===== src/rtl/counter_163p.sv =====
// 74xx163 4-bit synchronous counter model running on the emulator clock; CP is a sampled pin.
// Optional X propagation on pins and state is enabled by defining COUNTER_163P_XPROP_EN.
module counter_163p #(
    parameter logic [3:0] RESET_VALUE = 4'h0
) (
    input  logic clk,
    input  logic reset,
    input  logic cp,
    input  logic clr_n,
    input  logic load_n,
    input  logic enp,
    input  logic ent,
    input  logic a,
    input  logic b,
    input  logic c,
    input  logic d,
    output logic qa,
    output logic qb,
    output logic qc,
    output logic qd,
    output logic rco
);

    logic [3:0] q_q, q_d;
    logic       cp_prev_q, cp_prev_d;
    logic       cp_edge;

`ifdef COUNTER_163P_XPROP_EN
    // cp=X never forms an edge, and an X held in cp_prev_q blocks the next one too.
    assign cp_prev_d = cp;
    assign cp_edge   = (cp_prev_q === 1'b0) && (cp === 1'b1);

    always_comb begin
        q_d = q_q;
        if (cp_edge) begin
            if ($isunknown(clr_n)) begin
                q_d = 4'bxxxx;
            end else if (!clr_n) begin
                q_d = 4'h0;
            end else if ($isunknown(load_n)) begin
                q_d = 4'bxxxx;
            end else if (!load_n) begin
                q_d = {d, c, b, a};
            end else if ($isunknown(enp) || $isunknown(ent)) begin
                q_d = 4'bxxxx;
            end else if (enp && ent) begin
                q_d = q_q + 4'd1;
            end
        end
    end

    assign rco = ent & (q_q == 4'hF);
`else
    // Unknown pins collapse to their inactive level so state and outputs stay 0/1.
    logic cp_s, clr_act, load_act, enp_s, ent_s;
    logic [3:0] data_s;

    assign cp_s     = (cp === 1'b1);
    assign clr_act  = (clr_n === 1'b0);
    assign load_act = (load_n === 1'b0);
    assign enp_s    = (enp === 1'b1);
    assign ent_s    = (ent === 1'b1);
    assign data_s   = {d === 1'b1, c === 1'b1, b === 1'b1, a === 1'b1};

    assign cp_prev_d = cp_s;
    assign cp_edge   = !cp_prev_q && cp_s;

    always_comb begin
        q_d = q_q;
        if (cp_edge) begin
            if (clr_act) begin
                q_d = 4'h0;
            end else if (load_act) begin
                q_d = data_s;
            end else if (enp_s && ent_s) begin
                q_d = q_q + 4'd1;
            end
        end
    end

    assign rco = ent_s & (q_q == 4'hF);
`endif

    // cp_prev_q resets high so cp held high across reset release is not an edge.
    always_ff @(posedge clk) begin
        if (reset) begin
            q_q       <= RESET_VALUE;
            cp_prev_q <= 1'b1;
        end else begin
            q_q       <= q_d;
            cp_prev_q <= cp_prev_d;
        end
    end

    assign {qd, qc, qb, qa} = q_q;

endmodule


===== config.mk =====
export PLATFORM = asap7
export DESIGN_NAME = counter_163p
export DESIGN_NICKNAME = d
export VERILOG_FILES = /design/src/rtl/counter_163p.sv
export SDC_FILE = /design/constraint.sdc
export NUM_CORES = 1
export LEC_CHECK = 0
export BUFFER_PORTS_ARGS = -buffer_cell BUFx2_ASAP7_75t_R
export CAP_MARGIN = 5
export CORE_AREA = 1.5 1.5 5.6 5.8
export CORNER = TC
export DETAILED_ROUTE_END_ITERATION = 7
export DIE_AREA = 0 0 7.1 7.3
export PLACE_DENSITY = 0.66
export SLEW_MARGIN = 25
export SYNTH_ARGS = -nofsm -noshare
export SYNTH_HDL_FRONTEND = slang
export SYNTH_SLANG_ARGS = --single-unit

===== constraint.sdc =====
# times in ps, capacitances in fF
create_clock -name clk -period 190 [get_ports clk]
set_clock_uncertainty 10 [all_clocks]
set_input_delay 19 -clock clk [delete_from_list [all_inputs] [get_ports clk]]
set_output_delay 19 -clock clk [all_outputs]
set_load 2 [all_outputs]

==> impl_metrics.yaml, run 1 <==
power_and_ir_drop:
  vdd_drop_max_mv: 1.899
  internal-power_mw: 0.06357
  p_leak_nw: 7.935
  power.share.clock_pct: 40.1
  combinationalPowerShare_pct: 21.0
  power_density_nw_per_um2: 10840
  switchingPower_mw: 0.02191
  p_sw_share_pct: 25.63
  seqPwrFrac_pct: 38.9
layout:
  area_delta_synth_final_pct: 65.43
  final_common_cell: "BUFx2"
  drive_above_1_share_pct: 53.52
  final_nets: 83
  fin_util_pct: 48.09
  fillCellCount: 90
  layout_common_cells: "BUFx2 (19), INVx1 (8), BUFx3 (8)"
  antenna_cells: 0
logic_synthesis:
  yosys.area_share.simple_pct: 22.94
  syn_area_per_cell_sq_um: 0.1109
  synth.area.top_cells: "DFFHQNx1 (31%), AO21x1 (11%), OA21x2 (8.6%), INVx1 (8.3%), NAND2x1 (7.3%)"
  synthAdderAreaFrac_pct: 0
  synth_compound_area_share_pct: 31.80
  ys_ff_latch: 5
  synth.yosys.warnings: 1
  synth_cells: 43
  synth_area_sq_um: 4.768
  yosysSeqAreaShare_pct: 30.58
  synthDistinctLibCells: 17
  synth_xor_area_share_pct: 3.364
  yosys.area.top_type: "DFFHQNx1"
  syn_nets: 54
  yosysTopAreaCellShare_pct: 30.58
  synth_comb_area_leader: "compound AO/OA/AOI/OAI gates"
clock_network:
  cts_sinks: 5
  cts.htree.levels: 1
  clk_pin_slew_ps: 13
  cts-buffers-inserted: 3
  cts_tree: "done"
  cts_buffer_depth: 2
  insertion_delay_ps: 36
  cts_root_buf: "BUFx2"
worst_setup_path:
  crit_arrival_ps: 190
  r2r-start: "q_q[0]$_SDFFE_PP0P_"
  crit_top_cell: "OR3x1"
  cp_slowest_stage_delay_ps: 55
  crit_slowest_cell: "DFFHQNx1"
  end_kind: "output port"
  worstPathRequired_ps: 161
  crit_path_start: "q_q[0]$_SDFFE_PP0P_"
  crit_type: "register to output port"
  cp_cell_sequence: "OR3x1 > OR3x1 > INVx1 > BUFx3"
  cp-start-kind: "register"
  crit_fanout: 3
timing:
  min_period_ps: 218.8
  relSlewSlack_pct: 86.89
  finalSetupViolations: 3
  rsz0062_at_grt: "true"
  hold_violations: 0
  setup_slack_ps: -28.76
  tightest_slew_ps: 41.94
  maxSlewViolCount: 0
  whs_ps: 10.16
  max_freq_ghz: 4.571
  finalCritPeriodShare_pct: 115.1
grt:
  grtUsageTotal_pct: 3.156
  grt_overflow: 0
  grt_pass1_vias: 468
  grt_pass1_wl_um: 198
  grt_max_degree: 8
floorplan:
  dieArea_sq_um: 51.83
  die_w_um: 7.100
  core_area_sq_um: 16.40
  io_pins: 16
  rows: 15
  initial_core_util_pct: 29.07
  die_h_um: 7.300
drt:
  routedWlPerCell_um: 1.198
  drc: 0
  via_count: 510
  wl_um: 121
  wl_m2_um: 46
  drt_iter0_drc: 13
  vias_per_cell: 5.050
  top_layer_used: "M5"
  first_pass_iters: 2
  antenna_left: 0
  dr_wl_m4_um: 13
  routed-wl-m3_um: 50
run:
  maxCapViolations: 0
hold_path:
  min_from: "load_n"
  hold_class: "input port to register"
status:
  violations: "setup timing"
  status: "finished, violations left"
placement:
  routabilityCongestion: 0.4645
  port_buffers: 15
  place_hpwl_um: 95.70
## what timing repair did
item / in CTS / in global routing
pin swaps: 4 / 1
resized for setup: 4 / 1
hold endpoints to repair: 1 / 0
hold buffers: 2 / 0
setup buffers: 2 / 1
setup endpoints to repair: 3 / 4
## final timing paths
check | slack [ps] | cells past startpoint | end
max | -29 | 4 | rco
min reg2reg | 71 | 2 | q_q[3]$_SDFFE_PP0P_
min | 10 | 3 | q_q[3]$_SDFFE_PP0P_
max reg2reg | -14 | 5 | q_q[2]$_SDFFE_PP0P_
## cell families (layout without fill, tap and decap cells)
| group | after synthesis | count (layout) |
|---|---|---|
| xor+xnor | 1 | 1 |
| compound gates | 15 | 15 |
| flops | 5 | 5 |
| simple gates | 12 | 12 |
| buf+inv | 10 | 38 |
## critical path: cells and delay by family (launching register included)
family,cells,cell delay (ps)
buffers and inverters,2,28
AND/OR/NAND/NOR,2,71
flip-flops,1,55
## synthesized netlist by cell type
library cell	count
INVx1	9
AO21x1	6
DFFHQNx1	5
NAND2x1	4
OA21x2	4
AND3x1	2
OAI21x1	2
OR3x1	2
AND2x2	1
AND4x1	1
AO32x1	1
AOI21x1	1
BUFx6f	1
OA211x2	1
OR2x2	1
OR5x1	1
XNOR2x2	1
## sequential cells by signal, indices dropped and copies added (netlist names)
| name | flops |
|---|---|
| q_q | 4 |
| cp_prev_q | 1 |
## power by group through the flow
stage	clock (mW)	sequential, mW	combinational, mW
2_1_floorplan	0	0.0342	0.00891
4_1_cts	0.0348	0.0332	0.0178
3_3_place_gp	0	0.0342	0.0162
6_report	0.0343	0.0333	0.0179
3_5_place_dp	0	0.0342	0.0162
5_1_grt	0.0363	0.0332	0.0188
## layer usage
metal  vias up  GRT usage (%)
M7           -              0
M6           0              0
M5           0          2.290
M4          13          2.190
M3          31          5.359
M2         265          5.882
M1         201              -
## final cells by class
type	count	area (sq um)	area share [%]
multi-input cells	28	2.770	35.12
inverters	9	0.4082	5.176
repair buffers	25	2.085	26.43
well taps	30	0.8748	11.09
flip-flops and latches	5	1.458	18.48
clock buffers	4	0.2916	3.697
## per-stage QoR
step	setup slack (ps)	cells	area [sq um]	power, mW	setup TNS, ps
2_1_floorplan	-7.064	43	4.768	0.04315	-12.45
3_3_place_gp	-5.711	92	7.028	0.05040	-12.15
3_5_place_dp	-5.141	92	7.028	0.05042	-13.03
4_1_cts	-29.04	100	7.742	0.08581	-42.85
5_1_grt	-34.93	101	7.888	0.08827	-67.48
6_report	-28.76	101	7.888	0.08549	-53.92
Note: power is estimated with default switching activity, not from simulation.
==> run 2: changes to the inputs <==
--- a/config.mk
+++ b/config.mk
@@ -11,6 +11,7 @@
 export CORNER = TC
 export DETAILED_ROUTE_END_ITERATION = 7
 export DIE_AREA = 0 0 7.1 7.3
+export MAX_ROUTING_LAYER = M5
 export PLACE_DENSITY = 0.66
 export SLEW_MARGIN = 25
 export SYNTH_ARGS = -nofsm -noshare
==> run 2 against run 1 <==
- the run still ends with setup timing unresolved
- clock power about the same
- clock-buffer cell count unchanged
- non-clock buffer count stayed put
- global-route usage increased by 0.95 points
- worst hold slack gained 0.17 ps
- design area stayed put
- first-iteration DRC count did not move
- highest routed layer unchanged
- setup slack lost 0.34 ps
- wire length increased by 0.83%
- critical path depth did not move
==> impl_metrics.yaml, run 2 (synthesis gave the netlist of run 1 again) <==
worst_setup_path:
  crit_slowest_cell: "DFFHQNx1"
  cp_slowest_stage_delay_ps: 55
  cpLargestDelayFamily: "simple AND/OR/NAND/NOR gates"
  crit_type: "register to output port"
  worstPathRequired_ps: 161
  cp_cell_sequence: "OR3x1 > OR3x1 > INVx1 > BUFx3"
  path_buf_inv: 2
  cp-start-kind: "register"
  end_kind: "output port"
  crit_top_cell: "OR3x1"
  crit_arrival_ps: 190
  crit_fanout: 3
layout:
  antenna_cells: 0
  fillCellCount: 90
  area_delta_synth_final_pct: 65.43
  final_nets: 83
  reg_top3: "q_q (4), cp_prev_q (1)"
  layout_common_cells: "BUFx2 (19), INVx1 (8), BUFx3 (8)"
  stdcell_count: 101
  final_common_cell: "BUFx2"
  regMostFlops: "q_q"
  drive_above_1_share_pct: 53.52
  largest_reg_flops: 4
floorplan:
  die_h_um: 7.300
  dieArea_sq_um: 51.83
  die_w_um: 7.100
  core_area_sq_um: 16.40
  rows: 15
  initial_core_util_pct: 29.07
  io_pins: 16
clock_network:
  clk_pin_slew_ps: 13
  cts_sinks: 5
  cts.htree.levels: 1
  cts_tree: "done"
  cts_buffer_depth: 2
  cts-buffers-inserted: 3
  cts_root_buf: "BUFx2"
  insertion_delay_ps: 36
grt:
  grtUsageTotal_pct: 4.110
  grt_pass1_vias: 472
  grt_overflow: 0
  grt_pass1_wl_um: 197
  grt_max_degree: 8
drt:
  drt_iter0_drc: 13
  first_pass_iters: 2
  routedWlPerCell_um: 1.208
  drc: 0
  vias_per_cell: 4.891
  via_count: 494
  antenna_left: 0
  wl_um: 122
timing:
  finalSetupViolations: 3
  max_freq_ghz: 4.564
  relSlewSlack_pct: 86.81
  hold_violations: 0
  finalCritPeriodShare_pct: 115.3
  setup_slack_ps: -29.09
  min_period_ps: 219.1
  rsz0062_at_grt: "true"
  tightest_slew_ps: 42.22
  maxSlewViolCount: 0
status:
  status: "finished, violations left"
  violations: "setup timing"
placement:
  routabilityCongestion: 0.5077
  dp_cells: 92
  place_hpwl_um: 95.70
  port_buffers: 15
  dpl_worst_slack_ps: -5.161
power_and_ir_drop:
  total_power_mw: 0.08538
  power_density_nw_per_um2: 10820
  vdd_drop_max_mv: 1.898
  p_leak_nw: 7.935
hold_path:
  hold_class: "input port to register"
run:
  maxCapViolations: 0
run 2: cell counts in the layout (fill, tap and decap cells not counted):
No cell type changed its count.
run 2: final cells by class:
| class | instances | area (sq um) | share of cell area [%] |
|---|---|---|---|
| multi-input combinational | 28 | 2.770 | 35.12 |
| clock buffer | 4 | 0.2916 | 3.697 |
| timing repair buffer | 25 | 2.085 | 26.43 |
| tap | 30 | 0.8748 | 11.09 |
| inverter | 9 | 0.4082 | 5.176 |
| sequential | 5 | 1.458 | 18.48 |
run 2: path summary, 6_finish.rpt:
kind / start / end / slack (ps) / cells after the start
max reg2reg: q_q[0]$_SDFFE_PP0P_ / q_q[2]$_SDFFE_PP0P_ / -15 / 5
max: q_q[0]$_SDFFE_PP0P_ / rco / -29 / 4
min reg2reg: q_q[3]$_SDFFE_PP0P_ / q_q[3]$_SDFFE_PP0P_ / 71 / 2
min: load_n / q_q[3]$_SDFFE_PP0P_ / 10 / 3
run 2: layer usage:
metal	wire (um)	vias to the layer above	track usage (%)	part of all wire [%]
M7	0	-	-	0
M6	0	0	-	0
M5	11	0	2.375	9.0
M4	11	12	1.946	9.0
M3	50	29	5.296	41
M2	48	252	6.092	39
M1	-	201	-	-
run 2: power breakdown:
| part | internal [mW] | leakage, nW | switching, mW |
|---|---|---|---|
| registers | 0.0327 | 1.11 | 0.000583 |
| logic | 0.00984 | 6.56 | 0.00807 |
| clock network | 0.0211 | 0.273 | 0.0131 |
| total | 0.0636 | 7.93 | 0.0218 |
run 2: repair_timing:
item	4_1_cts	5_1_grt
hold buffers	2	0
hold endpoints to repair	1	0
resized for setup	4	1
setup buffers	2	1
endpoints found under the setup margin	3	4
pin swaps	4	1
run 2: worst min-delay path, delay by kind of cell:
family | cells | cell delay (ps)
compound gates | 1 | 18
buf+inv | 1 | 22
simple gates | 1 | 10
run 2: through the flow:
stage | hold slack (ps) | setup TNS, ps | cell area (sq um) | util [%]
2_1_floorplan | 19.12 | -12.45 | 4.768 | -
3_3_place_gp | 36.91 | -12.20 | 7.028 | 42.84
3_5_place_dp | 37.20 | -13.09 | 7.028 | 42.84
4_1_cts | 9.114 | -42.95 | 7.742 | 47.20
5_1_grt | 8.875 | -67.50 | 7.888 | 48.09
6_report | 10.33 | -54.88 | 7.888 | 48.09
==> run 3: changes to the inputs <==
--- a/config.mk
+++ b/config.mk
@@ -11,8 +11,9 @@
 export CORNER = TC
 export DETAILED_ROUTE_END_ITERATION = 7
 export DIE_AREA = 0 0 7.1 7.3
+export GPL_TIMING_DRIVEN = 0
 export MAX_ROUTING_LAYER = M5
-export PLACE_DENSITY = 0.66
+export PLACE_DENSITY = 0.64
 export SLEW_MARGIN = 25
 export SYNTH_ARGS = -nofsm -noshare
 export SYNTH_HDL_FRONTEND = slang
==> constraint.sdc (replaced) <==
# times in ps, capacitances in fF
create_clock -name clk -period 250 [get_ports clk]
set_clock_uncertainty 10 [all_clocks]
set_input_delay 25 -clock clk [delete_from_list [all_inputs] [get_ports clk]]
set_output_delay 25 -clock clk [all_outputs]
set_load 2 [all_outputs]
==> run 3 against run 2 <==
- the flow now finishes without violations
- combinational power down 33%
- first-iteration DRC count up 7.7%
- flip-flop and latch count unchanged
- clock-buffer cell count unchanged
- total power down 26%
- die area unchanged
- sequential share of layout area up 1.3 points
- design area down 6.5%
- clock power down 24%
- setup slack better by 38 ps
- worst hold slack worse by 6.4 ps
- via count down 11%
==> impl_metrics.yaml, run 3 (synthesis gave the netlist of run 1 again) <==
worst_setup_path:
  crit_slowest_cell: "DFFHQNx1"
  r2r-end: "q_q[3]$_SDFFE_PP0P_"
  end_kind: "output port"
  rr_worst_depth: 6
  cp_cell_sequence: "BUFx6f > OR3x1 > OR3x1 > INVx1 > BUFx2"
  crit_type: "register to output port"
  cp_slowest_stage_delay_ps: 52
  cp-start-kind: "register"
  crit_fanout: 5
  r2r-start: "q_q[0]$_SDFFE_PP0P_"
  path_buf_inv: 3
  worstPathRequired_ps: 215
  crit_end: "rco"
  crit_arrival_ps: 206
  crit_path_start: "q_q[0]$_SDFFE_PP0P_"
  crit_top_cell: "OR3x1"
  critical_path_depth: 5
  regToRegSetupSlack_ps: 35
  cpLargestDelayFamily: "simple AND/OR/NAND/NOR gates"
drt:
  drt_iter0_drc: 14
  drc: 0
  wl_um: 112
  antenna_left: 0
  routed-wl-m3_um: 47
  via_count: 440
  vias_per_cell: 4.583
  wl_m2_um: 41
  routedWlPerCell_um: 1.167
  first_pass_iters: 2
  dr_wl_m4_um: 13
timing:
  tightest_slew_ps: 40.51
  finalSetupViolations: 0
  max_freq_ghz: 4.147
  min_period_ps: 241.1
  finalCritPeriodShare_pct: 96.45
  hold_violations: 0
  relSlewSlack_pct: 87.34
  maxSlewViolCount: 0
  fin_setup_tns_ps: 0
  rsz0062_at_grt: "false"
grt:
  grt_overflow: 0
  grt_pass1_vias: 445
  grt_pass1_wl_um: 184
  grtUsageTotal_pct: 3.869
  grt_max_degree: 8
clock_network:
  cts_tree: "done"
  insertion_delay_ps: 36
  cts_root_buf: "BUFx2"
  cts_buffer_depth: 2
  clk_pin_slew_ps: 13
  cts_hold_buf: 0
  cts.htree.levels: 1
  cts_sinks: 5
  cts-buffers-inserted: 3
run:
  maxCapViolations: 0
layout:
  final_nets: 78
  largest_reg_flops: 4
  reg_top3: "q_q (4), cp_prev_q (1)"
  area_delta_synth_final_pct: 54.73
  layout_common_cells: "BUFx2 (19), INVx1 (9), AO21x1 (6)"
  drive_above_1_share_pct: 48.48
  antenna_cells: 0
  final_common_cell: "BUFx2"
  regMostFlops: "q_q"
  fin_util_pct: 44.98
power_and_ir_drop:
  vdd_drop_max_mv: 2.020
  power_density_nw_per_um2: 8594
  p_leak_nw: 6.845
floorplan:
  die_w_um: 7.100
  core_area_sq_um: 16.40
  initial_core_util_pct: 29.07
  die_h_um: 7.300
  io_pins: 16
  dieArea_sq_um: 51.83
  rows: 15
hold_path:
  hold_class: "input port to register"
placement:
  port_buffers: 15
  routabilityCongestion: 0.5108
  place_hpwl_um: 88.10
status:
  status: "complete, no violations"
-- run 3: cell types whose count changed in the layout (fill, tap and decap cells not counted), sizes merged --
cell and delta:
BUF -5
-- run 3: report_power, final --
part / internal (mW) / switching, mW / total (mW)
combinational: 0.00644 / 0.00554 / 0.0120
clock: 0.0160 / 0.00996 / 0.0260
sequential: 0.0248 / 0.000622 / 0.0255
total: 0.0473 / 0.0161 / 0.0634
-- run 3: how the worst min path moves through the flow --
| stage | from | to | cells past startpoint |
|---|---|---|---|
| 3_3_place_gp | reset | cp_prev_q$_SDFF_PP1_ | 2 |
| 4_1_cts | reset | cp_prev_q$_SDFF_PP1_ | 2 |
| 5_1_grt | reset | cp_prev_q$_SDFF_PP1_ | 2 |
| 2_1_floorplan | reset | cp_prev_q$_SDFF_PP1_ | 1 |
| 3_5_place_dp | reset | cp_prev_q$_SDFF_PP1_ | 2 |
| 6_report | reset | cp_prev_q$_SDFF_PP1_ | 2 |
-- run 3: final cells by class --
| cell class | count | area [sq um] |
|---|---|---|
| flip-flops and latches | 5 | 1.458 |
| fillers | 108 | 9.025 |
| inverters | 9 | 0.3937 |
| plain buffers | 1 | 0.1458 |
| well taps | 30 | 0.8748 |
| clock buffers | 4 | 0.2916 |
| repair buffers | 19 | 1.443 |
| multi-input cells | 28 | 2.770 |
-- run 3: timing repair --
item	4_1_cts	5_1_grt
endpoints found under the setup margin	0	1
resized for setup	0	0
setup buffers	0	4
-- run 3: worst register-to-register path: cells and delay by family, from the launching register on --
| family | cells | stage delay (ps) |
|---|---|---|
| buffers and inverters | 2 | 45 |
| xor gates and xnor gates | 1 | 26 |
| DFF | 1 | 52 |
| AOI/OAI and AO/OA | 1 | 26 |
| and+or+nand+nor | 2 | 45 |
-- run 3: metal layers --
layer  part of all wire, %  up-vias  global-route usage (%)
M1                       -      191                       -
M2                      37      206                   5.245
M3                      42       31                   5.107
M4                      12       12                   2.676
M5                     8.9        0                   1.781
M6                       0        0                       -
M7                       0        -                       -
-- run 3: per-stage QoR --
stage / cell area [sq um] / hold slack [ps] / power (mW) / worst slack [ps] / std cells
2_1_floorplan: 4.768 / 25.12 / 0.03279 / 52.94 / 43
4_1_cts: 7.028 / 3.203 / 0.06345 / 6.038 / 92
5_1_grt: 7.377 / 2.723 / 0.06536 / 1.738 / 96
6_report: 7.377 / 3.976 / 0.06340 / 8.863 / 96
3_5_place_dp: 6.736 / 42.99 / 0.03767 / 47.73 / 88
3_3_place_gp: 6.736 / 42.93 / 0.03758 / 46.58 / 88
